The PDK used here is IHP SG13G2 with a modified .lib file: the timing, capacitance and power values were changed, while the .lef, .gds and wire RC files are unchanged. All results below are for the modified .lib, and differ from what the original PDK gives.

File: config.mk
export PLATFORM = ihp-sg13g2
export DESIGN_NAME = seq_bam_mul
export DESIGN_NICKNAME = d
export VERILOG_FILES = /design/src/rtl/bam_pkg.sv /design/src/rtl/bam_row_mask.sv /design/src/rtl/seq_bam_mul.sv
export SDC_FILE = /design/constraint.sdc
export NUM_CORES = 1
export LEC_CHECK = 0
export BUFFER_PORTS_ARGS = -buffer_cell sg13g2_buf_2
export CAP_MARGIN = 40
export CORE_MARGIN = 30
export CORE_UTILIZATION = 64
export CTS_BUF_LIST = sg13g2_buf_16
export CTS_CLUSTER_SIZE = 6
export DETAILED_ROUTE_END_ITERATION = 12
export LIB_FILES = /design/modified/sg13g2_stdcell_typ_1p20V_25C.lib
export PLACE_DENSITY = 0.95
export SLEW_MARGIN = 5
export SYNTH_ARGS = -nofsm -noshare
export SYNTH_HDL_FRONTEND = slang
export SYNTH_HIERARCHICAL = 1
export SYNTH_SLANG_ARGS = --single-unit
export TNS_END_PERCENT = 30
File: constraint.sdc
create_clock -name clk -period 4.49 [get_ports clk]
set_input_delay 0.898 -clock clk [delete_from_list [all_inputs] [get_ports clk]]
set_output_delay 0.898 -clock clk [all_outputs]
set_load 0.03 [all_outputs]
File: src/rtl/bam_pkg.sv
// bam_pkg: shared types and helpers for the broken-array multiplier family.
//   bam_state_e  : control state of the sequential multiplier
//   hw_width(n)  : width of a horizontal cut able to express 0..n
//   vw_width(n)  : width of a vertical cut able to express 0..2n-1
//   row_width(n) : width of a row index 0..n-1
//   bam_ref(...) : untimed golden model of the approximate product
package bam_pkg;

  typedef enum logic [1:0] {
    IDLE = 2'd0,
    CALC = 2'd1,
    DONE = 2'd2
  } bam_state_e;

  function automatic int hw_width(input int n);
    return $clog2(n + 1);
  endfunction

  function automatic int vw_width(input int n);
    return $clog2(2 * n);
  endfunction

  function automatic int row_width(input int n);
    return (n > 2) ? $clog2(n) : 1;
  endfunction

  // Sum of every partial-product bit a[j]&b[i] that survives both cuts.
  function automatic logic [63:0] bam_ref(input int n, input logic [31:0] a,
                                          input logic [31:0] b, input int h,
                                          input int v);
    logic [63:0] s;
    s = '0;
    for (int i = 0; i < n; i++)
      for (int j = 0; j < n; j++)
        if (i >= h && (i + j) >= v && a[j] && b[i])
          s = s + (64'd1 << (i + j));
    return s;
  endfunction

endpackage

File: src/rtl/bam_row_mask.sv
// bam_row_mask: one partial-product row with the vertical cut applied.
//   a      [N]  multiplicand
//   b_bit  [1]  multiplier bit selecting this row
//   row    [RW] row index (weight of b_bit)
//   v_cut  [VW] columns below this weight are dropped
//   m      [N]  masked row, bit j has weight row+j
module bam_row_mask #(
  parameter int N  = 8,
  parameter int RW = 3,
  parameter int VW = 4
) (
  input  logic [N-1:0]  a,
  input  logic          b_bit,
  input  logic [RW-1:0] row,
  input  logic [VW-1:0] v_cut,
  output logic [N-1:0]  m
);

  // One extra bit so row+j never wraps before the compare.
  localparam int CW = VW + 1;

  for (genvar j = 0; j < N; j++) begin : g_bit
    logic [CW-1:0] col;
    assign col  = CW'(row) + CW'(j);
    assign m[j] = a[j] & b_bit & (col >= CW'(v_cut));
  end

endmodule

File: src/rtl/seq_bam_mul.sv
// seq_bam_mul: sequential broken-array unsigned multiplier, one row per cycle.
//   clk, rst_n           clock / async active-low reset
//   in_valid, in_ready   operand bundle handshake (a, b, h_cut, v_cut)
//   a, b      [N]        unsigned operands
//   h_cut     [HW]       rows b[i] with i < h_cut are skipped
//   v_cut     [VW]       bits with weight i+j < v_cut are dropped
//   out_valid, out_ready result handshake
//   p         [2N]       approximate product
module seq_bam_mul
  import bam_pkg::*;
#(
  parameter int N  = 8,
  parameter int HW = hw_width(N),
  parameter int VW = vw_width(N)
) (
  input  logic          clk,
  input  logic          rst_n,
  input  logic          in_valid,
  output logic          in_ready,
  input  logic [N-1:0]  a,
  input  logic [N-1:0]  b,
  input  logic [HW-1:0] h_cut,
  input  logic [VW-1:0] v_cut,
  output logic          out_valid,
  input  logic          out_ready,
  output logic [2*N-1:0] p
);

  localparam int RW = row_width(N);

  bam_state_e     state_q, state_d;
  logic [N-1:0]   a_q, b_q;
  logic [VW-1:0]  v_q;
  logic [RW-1:0]  row_q;
  logic [2*N-1:0] acc_q;
  logic [N-1:0]   row_bits;
  logic           accept, last_row, full_cut;

  assign accept   = in_valid && in_ready;
  assign last_row = (row_q == RW'(N - 1));
  assign full_cut = (h_cut >= HW'(N));

  bam_row_mask #(.N(N), .RW(RW), .VW(VW)) u_mask (
    .a     (a_q),
    .b_bit (b_q[row_q]),
    .row   (row_q),
    .v_cut (v_q),
    .m     (row_bits)
  );

  // State register
  always_ff @(posedge clk or negedge rst_n) begin
    if (!rst_n) state_q <= IDLE;
    else        state_q <= state_d;
  end

  // Next state
  always_comb begin
    state_d = state_q;
    case (state_q)
      IDLE: if (accept) state_d = full_cut ? DONE : CALC;
      CALC: if (last_row) state_d = DONE;
      DONE: begin
        // A bundle arriving with the drain is taken in the same edge.
        if (accept)         state_d = full_cut ? DONE : CALC;
        else if (out_ready) state_d = IDLE;
      end
      default: state_d = IDLE;
    endcase
  end

  // Outputs; in_ready is forced low while reset is held.
  always_comb begin
    in_ready  = rst_n && ((state_q == IDLE) || (state_q == DONE && out_ready));
    out_valid = (state_q == DONE);
    p         = acc_q;
  end

  // Datapath: operands captured at accept, one row accumulated per CALC cycle.
  always_ff @(posedge clk or negedge rst_n) begin
    if (!rst_n) begin
      a_q   <= '0;
      b_q   <= '0;
      v_q   <= '0;
      row_q <= '0;
      acc_q <= '0;
    end else if (accept) begin
      a_q   <= a;
      b_q   <= b;
      v_q   <= v_cut;
      // Truncation is harmless: a full cut never visits CALC.
      row_q <= h_cut[RW-1:0];
      acc_q <= '0;
    end else if (state_q == CALC) begin
      acc_q <= acc_q + ({{N{1'b0}}, row_bits} << row_q);
      if (!last_row) row_q <= row_q + RW'(1);
    end
  end

endmodule

File: ihp-sg13g2_excerpts/config.mk
# Excerpt of ihp-sg13g2/config.mk
# The design's config.mk overrides what is set with ?=.
export DONT_USE_CELLS += \
sg13g2_lgcp_1 \
sg13g2_sighold \
sg13g2_slgcp_1 \
sg13g2_dfrbp_2
export CORE_MARGIN ?= 17.5
export PLACE_DENSITY ?= 0.65
export MIN_ROUTING_LAYER    ?= Metal2
export MAX_ROUTING_LAYER    ?= Metal5
File: ihp-sg13g2_excerpts/tech.lef
# Excerpt of ihp-sg13g2/lef/sg13g2_tech.lef
LAYER Metal1
  TYPE ROUTING ;
  DIRECTION HORIZONTAL ;
  PITCH 0.42 ;
  WIDTH 0.16 ;
END Metal1
LAYER Metal2
  TYPE ROUTING ;
  DIRECTION VERTICAL ;
  PITCH 0.48 ;
  WIDTH 0.20 ;
END Metal2
LAYER Metal3
  TYPE ROUTING ;
  DIRECTION HORIZONTAL ;
  PITCH 0.42 ;
  WIDTH 0.20 ;
END Metal3
LAYER Metal4
  TYPE ROUTING ;
  DIRECTION VERTICAL ;
  PITCH 0.48 ;
  WIDTH 0.20 ;
END Metal4
LAYER Metal5
  TYPE ROUTING ;
  DIRECTION HORIZONTAL ;
  PITCH 0.42 ;
  WIDTH 0.20 ;
END Metal5
# Excerpt of ihp-sg13g2/lef/sg13g2_stdcell.lef
SITE CoreSite
  CLASS CORE ;
  SIZE 0.48 BY 3.78 ;
END CoreSite
File: ihp-sg13g2_excerpts/setRC.tcl
# Excerpt of ihp-sg13g2/setRC.tcl
# Resistance in kohm and capacitance in pF, per um of wire. Final timing uses extracted values instead.
set_layer_rc -layer Metal2 -resistance 2.53519E-03 -capacitance 1.69121E-04
set_layer_rc -layer Metal3 -resistance 1.54329E-03 -capacitance 1.82832E-04
set_layer_rc -layer Metal4 -resistance 6.31424E-04 -capacitance 1.66454E-04
set_layer_rc -layer Metal5 -resistance 6.84051E-04 -capacitance 8.57431E-05
set_wire_rc -signal -resistance 2.07259E-03 -capacitance 1.73072E-04
set_wire_rc -clock -resistance 2.48603E-03 -capacitance 1.44812E-04
File: ihp-sg13g2_excerpts/modified/cells.lib
/* modified .lib (not the original values) */
/* An excerpt, not the whole library; the values are the modified ones that the flow read. Cells:
   for some kinds of gate, the type with the most total area after synthesis of the first run. Some
   cells of the worst setup path after layout of the first run are included. Delay tables are given
   for some arcs of that path, cut to the rows and columns near its slews and loads. Where several
   tables fit an arc's edges, the slowest sets its delay; tables that set no delay on this path are
   left out. The other tables are samples, cut to their first index points. Everything else is left
   out. */
/* /design/modified/sg13g2_stdcell_typ_1p20V_25C.lib (modified) */
library (sg13g2_stdcell_typ_1p20V_25C) {
  delay_model : table_lookup;
  capacitive_load_unit (1,pf);
  leakage_power_unit : "1pW";
  time_unit : "1ns";
  voltage_unit : "1V";
  nom_voltage : 1.2;
  power_lut_template (POWER_7x7ds1) {
    variable_1 : input_transition_time;
    variable_2 : total_output_net_capacitance;
  }
  lu_table_template (TIMING_DELAY_7x7ds1) {
    variable_1 : input_net_transition;
    variable_2 : total_output_net_capacitance;
  }
  power_lut_template (passive_POWER_7x1ds1) {
    variable_1 : input_transition_time;
  }
  cell (sg13g2_a21oi_1) {
    area : 9.072;
    cell_leakage_power : 204.914;
    pin (Y) {
      direction : "output";
      function : "!((A1*A2)+B1)";
    }
    pin (A1) {
      direction : "input";
      capacitance : 0.00322489;
    }
    pin (A2) {
      direction : "input";
      capacitance : 0.00326295;
    }
    pin (B1) {
      direction : "input";
      capacitance : 0.00307977;
    }
  }
  cell (sg13g2_a22oi_1) {
    area : 10.8486;
    pin (Y) {
      direction : "output";
      function : "!((A1*A2)+(B1*B2))";
      timing () {
        related_pin : "B1";
        timing_sense : negative_unate;
        timing_type : combinational;
        when : "(A1 * !A2)";
        cell_rise (TIMING_DELAY_7x7ds1) {
          index_1 ("0.0186, 0.0966");
          index_2 ("0.001, 0.0234");
          values ( \
            "0.0461799, 0.153321", \
            "0.0709508, 0.182434" \
          );
        }
      }
    }
    pin (A1) {
      direction : "input";
      capacitance : 0.00332086;
    }
    pin (A2) {
      direction : "input";
      capacitance : 0.00331239;
    }
    pin (B1) {
      direction : "input";
      capacitance : 0.00325052;
    }
    pin (B2) {
      direction : "input";
      capacitance : 0.00322647;
    }
  }
  cell (sg13g2_and2_1) {
    area : 9.072;
    cell_leakage_power : 222.928;
    pin (X) {
      direction : "output";
      function : "(A*B)";
      timing () {
        related_pin : "B";
        timing_sense : positive_unate;
        timing_type : combinational;
        cell_fall (TIMING_DELAY_7x7ds1) {
          index_1 ("0.0186, 0.0966");
          index_2 ("0.0234, 0.039, 0.0648");
          values ( \
            "0.128582, 0.16679, 0.22967", \
            "0.168969, 0.207333, 0.270154" \
          );
        }
      }
    }
    pin (A) {
      direction : "input";
      capacitance : 0.00274596;
    }
    pin (B) {
      direction : "input";
      capacitance : 0.00273901;
    }
  }
  cell (sg13g2_buf_1) {
    area : 7.2576;
    cell_leakage_power : 138.999;
    pin (X) {
      direction : "output";
      function : "A";
      timing () {
        related_pin : "A";
        timing_sense : positive_unate;
        timing_type : combinational;
        cell_rise (TIMING_DELAY_7x7ds1) {
          index_1 ("0.0186, 0.0966, 0.174");
          index_2 ("0.0234, 0.039, 0.0648");
          values ( \
            "0.0714953, 0.0985124, 0.143108", \
            "0.0925214, 0.119582, 0.164108", \
            "0.105883, 0.132893, 0.177493" \
          );
        }
      }
    }
    pin (A) {
      direction : "input";
      capacitance : 0.00228602;
    }
  }
  cell (sg13g2_dfrbpq_1) {
    area : 48.9888;
    cell_leakage_power : 581.988;
    pin (Q) {
      direction : "output";
      function : "IQ";
      timing () {
        related_pin : "CLK";
        timing_sense : non_unate;
        timing_type : rising_edge;
        cell_rise (TIMING_DELAY_7x7ds1) {
          index_1 ("0.0186, 0.0966");
          index_2 ("0.039, 0.0648");
          values ( \
            "0.180113, 0.228985", \
            "0.206131, 0.254759" \
          );
        }
      }
    }
    pin (CLK) {
      direction : "input";
      capacitance : 0.0034344;
      internal_power () {
        rise_power (passive_POWER_7x1ds1) {
          index_1 ("0.0186, 0.0966, 0.174");
          values ( \
            "0.01889, 0.0182295, 0.0182746" \
          );
        }
      }
    }
    pin (D) {
      direction : "input";
      capacitance : 0.00176033;
    }
    pin (RESET_B) {
      direction : "input";
      capacitance : 0.00630746;
    }
    ff (IQ,IQN) {
      clear : "RESET_B'";
      clocked_on : "CLK";
      next_state : "D";
    }
  }
  cell (sg13g2_inv_1) {
    area : 5.4432;
    cell_leakage_power : 78.124;
    pin (Y) {
      direction : "output";
      function : "!(A)";
      timing () {
        related_pin : "A";
        timing_sense : negative_unate;
        timing_type : combinational;
        cell_rise (TIMING_DELAY_7x7ds1) {
          index_1 ("0.0186, 0.0966, 0.174");
          index_2 ("0.001, 0.0234");
          values ( \
            "0.0158348, 0.0653706", \
            "0.0306717, 0.0980818", \
            "0.0380837, 0.123993" \
          );
        }
      }
    }
    pin (A) {
      direction : "input";
      capacitance : 0.00326889;
    }
  }
  cell (sg13g2_mux2_1) {
    area : 18.144;
    cell_leakage_power : 445.874;
    pin (X) {
      direction : "output";
      function : "(!S*A0)+(S*A1)";
      timing () {
        related_pin : "A0";
        timing_sense : positive_unate;
        timing_type : combinational;
        cell_fall (TIMING_DELAY_7x7ds1) {
          index_1 ("0.0186, 0.0966");
          index_2 ("0.0234, 0.039, 0.0648");
          values ( \
            "0.139009, 0.169365, 0.216706", \
            "0.165486, 0.195994, 0.24335" \
          );
        }
      }
      internal_power () {
        related_pin : "S";
        rise_power (POWER_7x7ds1) {
          index_1 ("0.0186, 0.0966, 0.174");
          index_2 ("0.001, 0.0234, 0.039");
          values ( \
            "0.0106198, 0.0110651, 0.0110973", \
            "0.010513, 0.0109357, 0.011004", \
            "0.0104764, 0.0108163, 0.0108884" \
          );
        }
      }
    }
    pin (A0) {
      direction : "input";
      capacitance : 0.00364252;
    }
    pin (A1) {
      direction : "input";
      capacitance : 0.00377884;
    }
    pin (S) {
      direction : "input";
      capacitance : 0.00661591;
    }
  }
  cell (sg13g2_nand2_1) {
    area : 7.2576;
    cell_leakage_power : 164.116;
    pin (Y) {
      direction : "output";
      function : "!(A*B)";
    }
    pin (A) {
      direction : "input";
      capacitance : 0.00369399;
    }
    pin (B) {
      direction : "input";
      capacitance : 0.00381199;
    }
  }
  cell (sg13g2_nand3_1) {
    area : 9.072;
    pin (Y) {
      direction : "output";
      function : "!(A*B*C)";
      timing () {
        related_pin : "B";
        timing_sense : negative_unate;
        timing_type : combinational;
        cell_fall (TIMING_DELAY_7x7ds1) {
          index_1 ("0.174, 0.3294");
          index_2 ("0.001, 0.0234");
          values ( \
            "0.062684, 0.165497", \
            "0.0777023, 0.200543" \
          );
        }
      }
    }
    pin (A) {
      direction : "input";
      capacitance : 0.00368611;
    }
    pin (B) {
      direction : "input";
      capacitance : 0.00385215;
    }
    pin (C) {
      direction : "input";
      capacitance : 0.00381334;
    }
  }
  cell (sg13g2_nor2_1) {
    area : 7.2576;
    cell_leakage_power : 111.117;
    pin (Y) {
      direction : "output";
      function : "!(A+B)";
    }
    pin (A) {
      direction : "input";
      capacitance : 0.00294946;
    }
    pin (B) {
      direction : "input";
      capacitance : 0.00283149;
    }
  }
  cell (sg13g2_nor2b_1) {
    area : 9.072;
    pin (Y) {
      direction : "output";
      function : "!(A+!B_N)";
      timing () {
        related_pin : "B_N";
        timing_sense : positive_unate;
        timing_type : combinational;
        cell_fall (TIMING_DELAY_7x7ds1) {
          index_1 ("0.0186, 0.0966, 0.174, 0.3294");
          index_2 ("0.001, 0.0234");
          values ( \
            "0.047143, 0.0903352", \
            "0.073859, 0.117996", \
            "0.0904432, 0.135365", \
            "0.113437, 0.160459" \
          );
        }
      }
    }
    pin (A) {
      direction : "input";
      capacitance : 0.00283578;
    }
    pin (B_N) {
      direction : "input";
      capacitance : 0.00219795;
    }
  }
  cell (sg13g2_o21ai_1) {
    area : 9.072;
    cell_leakage_power : 206.423;
    pin (Y) {
      direction : "output";
      function : "!((A1+A2)*B1)";
      timing () {
        related_pin : "A1";
        timing_sense : negative_unate;
        timing_type : combinational;
        cell_rise (TIMING_DELAY_7x7ds1) {
          index_1 ("0.0186, 0.0966, 0.174");
          index_2 ("0.001, 0.0234");
          values ( \
            "0.0608258, 0.203501", \
            "0.086767, 0.232989", \
            "0.103634, 0.258226" \
          );
        }
      }
      internal_power () {
        related_pin : "B1";
        rise_power (POWER_7x7ds1) {
          index_1 ("0.0186, 0.0966, 0.174");
          index_2 ("0.001, 0.0234");
          values ( \
            "0.00222672, 0.00290197", \
            "0.00202507, 0.00259164", \
            "0.00222003, 0.00240144" \
          );
        }
      }
    }
    pin (A1) {
      direction : "input";
      capacitance : 0.0034727;
    }
    pin (A2) {
      direction : "input";
      capacitance : 0.00344082;
    }
    pin (B1) {
      direction : "input";
      capacitance : 0.00330592;
    }
  }
  cell (sg13g2_or2_1) {
    area : 9.072;
    cell_leakage_power : 251.62;
    pin (X) {
      direction : "output";
      function : "(A+B)";
      timing () {
        related_pin : "B";
        timing_sense : positive_unate;
        timing_type : combinational;
        cell_rise (TIMING_DELAY_7x7ds1) {
          index_1 ("0.0966, 0.174");
          index_2 ("0.001, 0.0234");
          values ( \
            "0.0924101, 0.163375", \
            "0.115339, 0.187205" \
          );
        }
      }
    }
    pin (A) {
      direction : "input";
      capacitance : 0.002765;
    }
    pin (B) {
      direction : "input";
      capacitance : 0.00257277;
    }
  }
  cell (sg13g2_xnor2_1) {
    area : 14.5152;
    cell_leakage_power : 379.796;
    pin (Y) {
      direction : "output";
      function : "!(A^B)";
      timing () {
        related_pin : "B";
        timing_sense : non_unate;
        timing_type : combinational;
        cell_fall (TIMING_DELAY_7x7ds1) {
          index_1 ("0.0186, 0.0966, 0.174");
          index_2 ("0.001, 0.0234");
          values ( \
            "0.0433881, 0.142529", \
            "0.0702318, 0.18051", \
            "0.0866558, 0.212869" \
          );
        }
      }
    }
    pin (A) {
      direction : "input";
      capacitance : 0.00550935;
    }
    pin (B) {
      direction : "input";
      capacitance : 0.00498654;
    }
  }
}
Results with the modified .lib:
Yosys cells after proc, flatten, opt, wreduce, memory -nomap -nowiden:

Cells that the tools add are included.

* bits in latches: 0
* memories: 0
* memory bits (read-only): 0
* output and inout bits: 18
* word-level logic and storage cells: 70
* register bits: 41
* bits of input ports: 28
* memory bits (writable): 0

* reduce and logical (&&, ||, !) cells: 8
* $mul: 0
* add/subtract/negate cells: 9
* div/mod/pow operators: 0
* shifts and indexed selects: 1
* multiplexer cells: 13
* magnitude comparators: 10
* bitwise logic cells: 16
* eq/ne operators: 7

Operator list (count)
* $ge A5 B4 Y1: 7
* $mux W16: 2
* $add A16 B16 Y16: 1
* $add A3 B3 Y4 const B: 4
* $and A1 B1 Y1: 16
* $shl A8 B3 Y16: 1
* $mux W2: 5
* $mux W3: 3
* $add A3 B2 Y4 const B: 2
* $ne A2 B2 Y1 const B: 3
* $pmux W2 S3: 1
* $add A3 B1 Y4 const B: 1
* $ge A3 B4 Y1: 1
* $ge A4 B4 Y1 const B: 1
* $lt A3 B4 Y1 const B: 1
* $add A3 B1 Y3 const B: 1
* $bmux W1 S3: 1
* $eq A3 B3 Y1 const B: 1
* $logic_and A1 B1 Y1: 3
* $ne A3 B1 Y1 const B: 1
* $reduce_and A3 Y1: 1
* $eq A2 B1 Y1 const B: 1
* $eq A2 B2 Y1 const B: 1
* $logic_not A2 Y1: 1
* other kinds (4): 4

Depth between registers and ports, before layout:

Gate-level depths: netlist of the first run.

* word-level depth: 8
* gate-level depth with buffers: 21
* depth with buffers taken out: 17

By module:

Netlist of the first run, hierarchy kept.

By module, submodules not included
* seq_bam_mul: sequential area each 2008.5 um^2, instances 1, cells an instance 336, area each 5252.3 um^2
* bam_row_mask: sequential area each 0.0 um^2, instances 1, cells an instance 72, area each 709.4 um^2

Worst setup path after synthesis of the first run:

OpenSTA, ideal clock, no wires.

* path type: flip-flop to flip-flop
* start point: register row_q[0]
* end point: register acc_q[11], in the netlist p[11]
* path slack: 2167 ps
* setup time: 81 ps
* cell stages (with the launch flop): 21
* required time: 4409 ps
* clock period less this slack: 2323 ps
* path buffers: 3
* arrival: 2242 ps
* cells stage by stage: dfrbpq_1 -> buf_4 -> buf_2 -> buf_1 -> mux4_1 -> mux2_1 -> nor2b_1 -> o21ai_1 -> o21ai_1 -> and2_1 -> mux4_1 -> a22oi_1 -> xnor2_1 -> nand3_1 -> a21o_1 -> nand3_1 -> and4_1 -> o21ai_1 -> xor2_1 -> o21ai_1 -> nor2b_1

* longest elaborated chain between the ends: 8
* elaborated cells on any way between the ends: 37
* classes of those cells: add/sub: 8; order compare: 8; shift: 1; mux: 4; bitwise: 16

RTL lines
* start: declaration: RTL line seq_bam_mul.sv:34 `logic [RW-1:0] row_q;`
* start signal: assignment: RTL line seq_bam_mul.sv:92 `row_q <= h_cut[RW-1:0];`
* start signal: assignment: RTL line seq_bam_mul.sv:96 `if (!last_row) row_q <= row_q + RW'(1);`
* parallel branches: the longest is 3 deep, another holds $ge A5 B4 Y1
* $and A1 B1 Y1 *: RTL line bam_row_mask.sv:25 `assign m[j] = a[j] & b_bit & (col >= CW'(v_cut));`
* via row_bits[1]: RTL line seq_bam_mul.sv:36 `logic [N-1:0] row_bits;`
* $shl A8 B3 Y16 *: RTL line seq_bam_mul.sv:95 `acc_q <= acc_q + ({{N{1'b0}}, row_bits} << row_q);`
* $add A16 B16 Y16 *: RTL line seq_bam_mul.sv:95
* $mux W16 *: RTL line seq_bam_mul.sv:94 `end else if (state_q == CALC) begin`
* $mux W16 *: RTL line seq_bam_mul.sv:87 `end else if (accept) begin`
* end signal: assignment: RTL line seq_bam_mul.sv:95
* end: declaration: RTL line seq_bam_mul.sv:35 `logic [2*N-1:0] acc_q;`

Mark *: on every way through the listed nets, which the timed path passes. The select of a mux whose other input is x is not followed.
A chain may end at the register's enable or synchronous reset.

Final worst setup path of the first run:

* start point: register row_q[0]
* end point: register acc_q[14], in the netlist p[14]

Same word-level chain as after synthesis.

The excerpt's cells in the synthesized netlist of the first run:

Cells by type
* dfrbpq_1: count 41, area of all instances 2008.5 um^2
* mux2_1: count 32, area of all instances 580.6 um^2
* o21ai_1: count 56, area of all instances 508.0 um^2
* nand2_1: count 38, area of all instances 275.8 um^2
* nor2_1: count 30, area of all instances 217.7 um^2
* a21oi_1: count 22, area of all instances 199.6 um^2
* nor2b_1: count 22, area of all instances 199.6 um^2
* nand3_1: count 19, area of all instances 172.4 um^2
* xnor2_1: count 11, area of all instances 159.7 um^2
* and2_1: count 14, area of all instances 127.0 um^2
* a22oi_1: count 11, area of all instances 119.3 um^2
* buf_1: count 13, area of all instances 94.3 um^2
* inv_1: count 12, area of all instances 65.3 um^2
* or2_1: count 4, area of all instances 36.3 um^2
* other types (18): count 83, area of all instances 1197.5 um^2
* total: count 408, area of all instances 5961.7 um^2

Slew, load and delay along the final worst setup path of the first run:

Extracted parasitics: loads include the wires, and delays are computed at the effective capacitance, not at the whole load.

* path type: flip-flop to flip-flop
* clock arrival at the launching flip-flop: 0.0955 ns

Arcs
* dfrbpq_1: pins CLK -> Q, transitions rise -> rise, wire delay to the input 0.0000 ns, input slew 0.0141 ns, load capacitance 0.0425 pF, cell delay 0.1850 ns, output arrival 0.2805 ns
* buf_1: pins A -> X, transitions rise -> rise, wire delay to the input 0.0002 ns, input slew 0.1204 ns, load capacitance 0.0410 pF, cell delay 0.1269 ns, output arrival 0.4076 ns
* mux4_1: pins S1 -> X, transitions rise -> fall, wire delay to the input 0.0002 ns, input slew 0.1068 ns, load capacitance 0.0073 pF, cell delay 0.1350 ns, output arrival 0.5427 ns
* mux2_1: pins A0 -> X, transitions fall -> fall, wire delay to the input 0.0001 ns, input slew 0.0404 ns, load capacitance 0.0386 pF, cell delay 0.1759 ns, output arrival 0.7187 ns
* nor2b_1: pins B_N -> Y, transitions fall -> fall, wire delay to the input 0.0003 ns, input slew 0.1082 ns, load capacitance 0.0047 pF, cell delay 0.0837 ns, output arrival 0.8027 ns
* o21ai_1: pins B1 -> Y, transitions fall -> rise, wire delay to the input 0.0001 ns, input slew 0.0292 ns, load capacitance 0.0052 pF, cell delay 0.0404 ns, output arrival 0.8431 ns
* o21ai_1: pins B1 -> Y, transitions rise -> fall, wire delay to the input 0.0000 ns, input slew 0.0801 ns, load capacitance 0.0072 pF, cell delay 0.0701 ns, output arrival 0.9133 ns
* and2_1: pins B -> X, transitions fall -> fall, wire delay to the input 0.0000 ns, input slew 0.0601 ns, load capacitance 0.0390 pF, cell delay 0.1879 ns, output arrival 1.1013 ns
* mux4_1: pins A3 -> X, transitions fall -> fall, wire delay to the input 0.0004 ns, input slew 0.1374 ns, load capacitance 0.0062 pF, cell delay 0.1898 ns, output arrival 1.2914 ns
* a22oi_1: pins B1 -> Y, transitions fall -> rise, wire delay to the input 0.0001 ns, input slew 0.0383 ns, load capacitance 0.0137 pF, cell delay 0.1136 ns, output arrival 1.4050 ns
* xnor2_1: pins B -> Y, transitions rise -> rise, wire delay to the input 0.0002 ns, input slew 0.1202 ns, load capacitance 0.0275 pF, cell delay 0.2605 ns, output arrival 1.6658 ns
* nand3_1: pins B -> Y, transitions rise -> fall, wire delay to the input 0.0006 ns, input slew 0.2613 ns, load capacitance 0.0137 pF, cell delay 0.1358 ns, output arrival 1.8022 ns
* a21o_1: pins A2 -> X, transitions fall -> fall, wire delay to the input 0.0002 ns, input slew 0.1037 ns, load capacitance 0.0196 pF, cell delay 0.1519 ns, output arrival 1.9543 ns
* nand3_1: pins A -> Y, transitions fall -> rise, wire delay to the input 0.0005 ns, input slew 0.0628 ns, load capacitance 0.0128 pF, cell delay 0.0510 ns, output arrival 2.0058 ns
* nand4_1: pins D -> Y, transitions rise -> fall, wire delay to the input 0.0001 ns, input slew 0.0489 ns, load capacitance 0.0138 pF, cell delay 0.1271 ns, output arrival 2.1330 ns
* o21ai_1: pins A1 -> Y, transitions fall -> rise, wire delay to the input 0.0002 ns, input slew 0.1207 ns, load capacitance 0.0117 pF, cell delay 0.1630 ns, output arrival 2.2962 ns
* or2_1: pins B -> X, transitions rise -> rise, wire delay to the input 0.0002 ns, input slew 0.1368 ns, load capacitance 0.0118 pF, cell delay 0.1386 ns, output arrival 2.4350 ns
* xnor2_1: pins B -> Y, transitions rise -> fall, wire delay to the input 0.0001 ns, input slew 0.0632 ns, load capacitance 0.0117 pF, cell delay 0.1090 ns, output arrival 2.5442 ns
* o21ai_1: pins A1 -> Y, transitions fall -> rise, wire delay to the input 0.0002 ns, input slew 0.0961 ns, load capacitance 0.0074 pF, cell delay 0.1284 ns, output arrival 2.6728 ns

* arrival: 2.6729 ns
* required time: 4.4910 ns
* path slack: 1.8182 ns

Results with the modified .lib:
==> results of run 1 <==
## layout make-up
class | count | area (um2)
multi-input combinational | 333 | 3670
clock buffer | 9 | 408
timing repair buffer | 79 | 655
sequential | 41 | 2010
inverter | 12 | 65.3
fill | 386 | 2230
clock inverter | 7 | 38.1
## layer usage
layer | vias up | GRT usage
Metal3 | 240 | 0.118
Metal2 | 1621 | 0.200
Metal5 | - | 0
Metal4 | 2 | 0.00262
Metal1 | 1640 | -
## logic make-up after synthesis
family	share of synthesized area
xor gates and xnor gates	0.0414
buffers and inverters	0.0481
DFF	0.337
muxes	0.152
and+or+nand+nor	0.255
AOI/OAI and AO/OA	0.166
## metrics by stage
step                cells  total power (W)  hold slack [ns]   util  area [um2]
finish                481          0.00336            0.221  0.754        6840
detailed placement    465          0.00265            0.215  0.705        6400
global route          481          0.00347            0.231  0.754        6840
CTS                   481          0.00333            0.220  0.754        6840
global placement      465          0.00259            0.204  0.705        6400
floorplan             408          0.00240            0.211      -        5960
## worst register-to-register path, delay by kind of cell (launching register included)
kind                      cells  stage delay (ns)
and+or+nand+nor               6             0.73
AOI/OAI and AO/OA             6             0.66
muxes                         3             0.51
xor gates and xnor gates      2             0.37
DFF                           1             0.18
buffers and inverters         1             0.13
## power by group
| part | switching, W | internal [W] |
|---|---|---|
| logic | 0.000701 | 0.000676 |
| registers | 0.000118 | 0.00121 |
| clock network | 0.000138 | 0.000513 |
## sequential cells by signal, summed over array words and instances (netlist names)
name and count:
p 16, a_q 8, b_q 8, v_q 4, row_q 3, state_q 2
## cell usage after synthesis
library cell / instances
o21ai_1: 56
dfrbpq_1: 41
nand2_1: 38
mux2_1: 32
nor2_1: 30
a21oi_1: 22
nor2b_1: 22
nand3_1: 19
nor3_1: 15
and2_1: 14
buf_1: 13
inv_1: 12
a22oi_1: 11
xnor2_1: 11
nand2b_1: 9
mux4_1: 7
a21o_1: 6
a221oi_1: 6
xor2_1: 6
nand4_1: 5
and3_1: 4
buf_2: 4
nand3b_1: 4
or2_1: 4
and4_1: 3
buf_4: 3
mux2_2: 3
buf_8: 2
nor4_1: 2
or4_1: 2
nand2b_2: 1
or2_2: 1
## worst min-delay path by stage
stage	endpoint	depth (start not counted)
after floorplan	state_q[1]	1
after global placement	p[11]	2
after detailed placement	p[6]	2
after CTS	p[11]	2
after global routing	p[6]	2
final	p[6]	2
==> results.py, run 1 <==
metrics = {
    "status": {
        "status": "finished, final reports clean",
    },
    "timing": {
        "finalSetupViolations": 0,
        "slew_viol_final": 0,
        "fin_crit_sh": 0.595,
        "drv_fanout": 0,
        "min_period_ns": 2.67,
        "worst_pin_slew_ns": 0.261,
        "fmaxAchievable_mhz": 374,
        "setup_tns_ns": 0,
        "skew_ns": 0.00244,
        "hold_viol_final": 0,
        "relSlewSlack": 0.896,
        "layout_setup_ws_ns": 1.82,
        "rsz0062_at_grt": "false",
    },
    "critical_path": {
        "cp_common_cell": "o21ai_1",
        "r2r_start": "row_q[0]",
        "criticalPathCategory": "reg2reg",
        "crit_chain": "buf_1, mux4_1, mux2_1, nor2b_1, o21ai_1, o21ai_1, and2_1, mux4_1, a22oi_1, xnor2_1, nand3_1, a21o_1, nand3_1, nand4_1, o21ai_1, or2_1, xnor2_1, o21ai_1",
        "r2r_end": "p[14]",
        "cp-start-kind": "flop",
        "critical_path_depth": 18,
        "crit_start": "row_q[0]",
        "arrival_ns": 2.67,
        "crit_required_ns": 4.49,
        "path_delay_family": "simple AND/OR/NAND/NOR gates",
        "ff2ff_path_depth": 18,
        "crit_buf_inv": 1,
        "critPathMaxStageDelay_ns": 0.26,
        "crit_slowest_cell": "xnor2_1",
        "end_kind": "flop",
        "worstPathMaxFanout": 8,
        "cp-endpoint": "p[14]",
        "r2r_slack_ns": 1.82,
    },
    "yosys": {
        "synth.area.top_cells": "dfrbpq_1 (34%), mux2_1 (9.7%), o21ai_1 (8.5%), nand2_1 (4.6%), mux4_1 (4.5%)",
        "syn_area_um2": 5960,
        "yosys.area.top_type": "dfrbpq_1",
        "synth_top_area_share": 0.337,
        "postSynthCellCount": 408,
        "ys_types": 32,
        "syn_nets": 436,
        "ys_ff_latch": 41,
        "yosys_warnings": 4,
        "syn_area_per_cell_um2": 14.6,
        "yosysSeqAreaShare": 0.337,
    },
    "route": {
        "postRouteAntennaNets": 0,
        "wl_um": 13800,
        "viasPerCell": 7.28,
        "detail_route.first_pass.iterations": 5,
        "wl_metal2_um": 6820,
        "wl_metal4_um": 1050,
        "routedWlPerCell_um": 28.7,
        "vias": 3503,
        "wl_metal3_um": 5940,
        "dr.max_layer_used": "Metal5",
        "drtIter0Drc": 318,
        "drcViolationCount": 0,
    },
    "final_layout": {
        "final_cell_mix": "o21ai_1 (56), buf_2 (45), dfrbpq_1 (41), nand2_1 (38), buf_1 (34)",
        "nets": 504,
        "drive_above_1_share": 0.123,
        "final_common_cell": "o21ai_1",
        "area_growth_pct": 14.8,
        "n_antenna_cell": 0,
    },
    "flow_run": {
        "drv_cap": 0,
    },
    "power": {
        "p_leak_nw": 273,
        "power.density_nw_per_um2": 490,
        "ir_drop_v": 0.0105,
    },
    "placed_design": {
        "place_ws_ns": 1.97,
        "hpwl_um": 10400,
        "gp_congestion": 0.541,
        "io_buffers": 45,
    },
    "cts": {
        "numCtsBuffers": 9,
        "postCtsHoldBufs": 0,
        "cts_tree": "done",
        "cts_root_buf": "buf_16",
        "htreeDepth": 3,
        "clock_tree.buffer_depth": 2,
        "clkSinkCount": 41,
        "clock_latency_ns": 0.10,
        "cts_setup_buffers": 0,
        "cts_resized": 0,
        "cts.clk_slew.worst_paths_ns": 0.01,
    },
    "grt": {
        "grt_usage": 0.0778,
        "antenna_found_initial": 0,
        "grt_pass1_wl_um": 21600,
        "grt_max_degree": 9,
        "gr-total-overflow": 0,
        "grt_pass1_vias": 3233,
    },
    "die": {
        "die-area_um2": 24500,
        "start_util": 0.657,
        "die_y_um": 157,
        "rows": 25,
        "core_area_um2": 9070,
        "die_w_um": 157,
        "nWellTaps": 0,
        "ios": 46,
    },
    "worst_hold_path": {
        "hold_class": "reg2reg",
        "hold_start": "p[6]",
    },
}
No activity file was read; power rests on OpenSTA's default activity.
==> run 2, diff against run 1 <==
--- a/config.mk
+++ b/config.mk
@@ -8,12 +8,12 @@
 export BUFFER_PORTS_ARGS = -buffer_cell sg13g2_buf_2
 export CAP_MARGIN = 40
 export CORE_MARGIN = 30
-export CORE_UTILIZATION = 64
+export CORE_UTILIZATION = 54
 export CTS_BUF_LIST = sg13g2_buf_16
 export CTS_CLUSTER_SIZE = 6
 export DETAILED_ROUTE_END_ITERATION = 12
 export LIB_FILES = /design/modified/sg13g2_stdcell_typ_1p20V_25C.lib
-export PLACE_DENSITY = 0.95
+export PLACE_DENSITY = 0.87
 export SLEW_MARGIN = 5
 export SYNTH_ARGS = -nofsm -noshare
 export SYNTH_HDL_FRONTEND = slang
==> constraint.sdc (replaced) <==
create_clock -name clk -period 2.4 [get_ports clk]
set_input_delay 0.48 -clock clk [delete_from_list [all_inputs] [get_ports clk]]
set_output_delay 0.48 -clock clk [all_outputs]
set_load 0.03 [all_outputs]
Results with the modified .lib:
==> results.py, run 2 (synthesis gave the netlist of run 1 again) <==
metrics = {
    "status": {
        "status": "finished, final reports clean",
    },
    "grt": {
        "grt_usage": 0.0633,
        "grt_pass1_wl_um": 19700,
        "antenna_found_initial": 0,
        "grt_max_degree": 9,
        "use_metal3": 0.0997,
        "grt_pass1_vias": 3151,
        "metal2_usage": 0.160,
        "gr-usage-metal4": 0,
        "grt-busiest-layer": "Metal2",
        "gr-total-overflow": 0,
    },
    "route": {
        "drcViolationCount": 0,
        "vias": 3276,
        "viasPerCell": 6.75,
        "routedWlPerCell_um": 25.9,
        "postRouteAntennaNets": 0,
        "detail_route.first_pass.iterations": 4,
        "wl_um": 12600,
        "drtIter0Drc": 230,
    },
    "worst_hold_path": {
        "hold_class": "reg2reg",
        "hold_end": "p[11]",
        "hold_start": "p[11]",
        "holdPathStages": 2,
    },
    "critical_path": {
        "critPathMaxStageDelay_ns": 0.23,
        "r2r_slack_ns": 0.11,
        "r2r_start": "row_q[2]",
        "path_delay_family": "simple AND/OR/NAND/NOR gates",
        "worstPathMaxFanout": 8,
        "ff2ff_path_depth": 17,
        "crit_chain": "mux4_1, mux2_1, nor2b_1, o21ai_1, o21ai_1, and2_2, mux4_1, a22oi_1, xnor2_1, nand3_1, a21o_1, nand3_1, and4_1, o21ai_1, xor2_1, o21ai_1, nor2b_1",
        "cp_common_cell": "o21ai_1",
        "arrival_ns": 2.31,
        "criticalPathCategory": "reg2reg",
        "cp-start-kind": "flop",
        "crit_buf_inv": 0,
        "end_kind": "flop",
        "crit_required_ns": 2.41,
        "r2r_end": "p[11]",
        "crit_slowest_cell": "and4_1",
    },
    "power": {
        "intPower_w": 0.00452,
        "p_total_w": 0.00627,
        "ir_drop_v": 0.00827,
        "p_leak_nw": 400,
        "seq_power_share": 0.393,
        "switching_share": 0.279,
        "power.density_nw_per_um2": 909,
        "p_comb_frac": 0.413,
        "p_switching_w": 0.00175,
        "clockPowerShare": 0.193,
    },
    "final_layout": {
        "final_cell_mix": "o21ai_1 (56), buf_2 (45), dfrbpq_1 (41), nand2_1 (38), buf_1 (38)",
        "drive_above_1_share": 0.132,
        "final_common_cell": "o21ai_1",
        "design_area_um2": 6900,
        "n_antenna_cell": 0,
        "area_growth_pct": 15.7,
        "fillers": 532,
        "nets": 508,
        "largest_reg_flops": 16,
    },
    "timing": {
        "fmaxAchievable_mhz": 436,
        "setup_tns_ns": 0,
        "drv_fanout": 0,
        "hold_viol_final": 0,
        "holdWs_ns": 0.206,
        "worst_pin_slew_ns": 0.247,
        "skew_ns": 0.00152,
        "min_period_ns": 2.29,
        "fin_crit_sh": 0.956,
        "slew_viol_final": 0,
        "finalSetupViolations": 0,
        "rsz0062_at_grt": "true",
        "relSlewSlack": 0.902,
    },
    "placed_design": {
        "io_buffers": 45,
        "dpl_cell_area_um2": 6410,
        "hpwl_um": 9890,
        "gp_congestion": 0.528,
    },
    "cts": {
        "htreeDepth": 3,
        "cts_root_buf": "buf_16",
        "cts.clk_slew.worst_paths_ns": 0.01,
        "numCtsBuffers": 9,
        "postCtsHoldBufs": 0,
        "clock_latency_ns": 0.10,
        "clock_tree.buffer_depth": 2,
        "cts_tree": "done",
        "clkSinkCount": 41,
    },
    "die": {
        "die_y_um": 165,
        "die-area_um2": 27200,
        "start_util": 0.558,
        "ios": 46,
        "core_area_um2": 10700,
        "nWellTaps": 0,
        "rows": 27,
        "die_w_um": 165,
    },
    "flow_run": {
        "drv_cap": 0,
    },
}
## run 2: cell types whose count changed in the layout (fill, tap and decap cells not counted), sizes merged
cell / previous run / this run
buf: 88 / 92
## run 2: layout make-up
class,count,area (um2),share of cell area
repair buffers,83,684,0.0992
clock inverters,7,38.1,0.00552
clock buffers,9,408,0.0592
inverters,12,65.3,0.00947
multi-input cells,333,3690,0.535
flip-flops and latches,41,2010,0.291
## run 2: worst max path at each step
stage | startpoint | to | slack (ns) | cells past startpoint
3_3_place_gp | row_q[2] | p[11] | 0.23 | 17
6_report | row_q[2] | p[11] | 0.11 | 17
2_1_floorplan | row_q[0] | p[11] | 0.08 | 20
4_1_cts | row_q[0] | p[11] | 0.05 | 16
3_5_place_dp | row_q[0] | p[11] | 0.09 | 16
5_1_grt | row_q[2] | p[11] | -0.02 | 17
## run 2: metal layers
metal   wire length (um)  share of wire
Metal5                 0              0
Metal4               679          0.054
Metal3              5650           0.45
Metal2              6240           0.50
## run 2: worst reg2reg max path, delay by kind of cell, from the launching register on
family,cells,stage delay (ns)
AND/OR/NAND/NOR,6,0.68
AO/OA/AOI/OAI,6,0.52
multiplexers,3,0.50
XOR/XNOR,2,0.34
flip-flops,1,0.17
## run 2: power groups by stage
| stage | Combinational, W | Clock [W] | Sequential [W] |
|---|---|---|---|
| floorplan | 0.00201 | 0 | 0.00248 |
| global placement | 0.00242 | 0 | 0.00246 |
| detailed placement | 0.00249 | 0 | 0.00247 |
| CTS | 0.00252 | 0.00122 | 0.00247 |
| global route | 0.00277 | 0.00125 | 0.00250 |
| finish | 0.00259 | 0.00121 | 0.00247 |
## run 2: what timing repair did
item | in CTS | in global routing
setup buffers | 0 | 2
hold endpoints to repair | 0 | 0
resized for setup | 0 | 5
setup endpoints to repair | 0 | 7
## run 2: through the flow
stage / util / cells / setup WS, ns
after detailed placement: 0.600 / 467 / 0.0935
after CTS: 0.642 / 483 / 0.0516
final: 0.646 / 485 / 0.106
after global routing: 0.646 / 485 / -0.0216
after global placement: 0.600 / 467 / 0.230
after floorplan: - / 408 / 0.0770
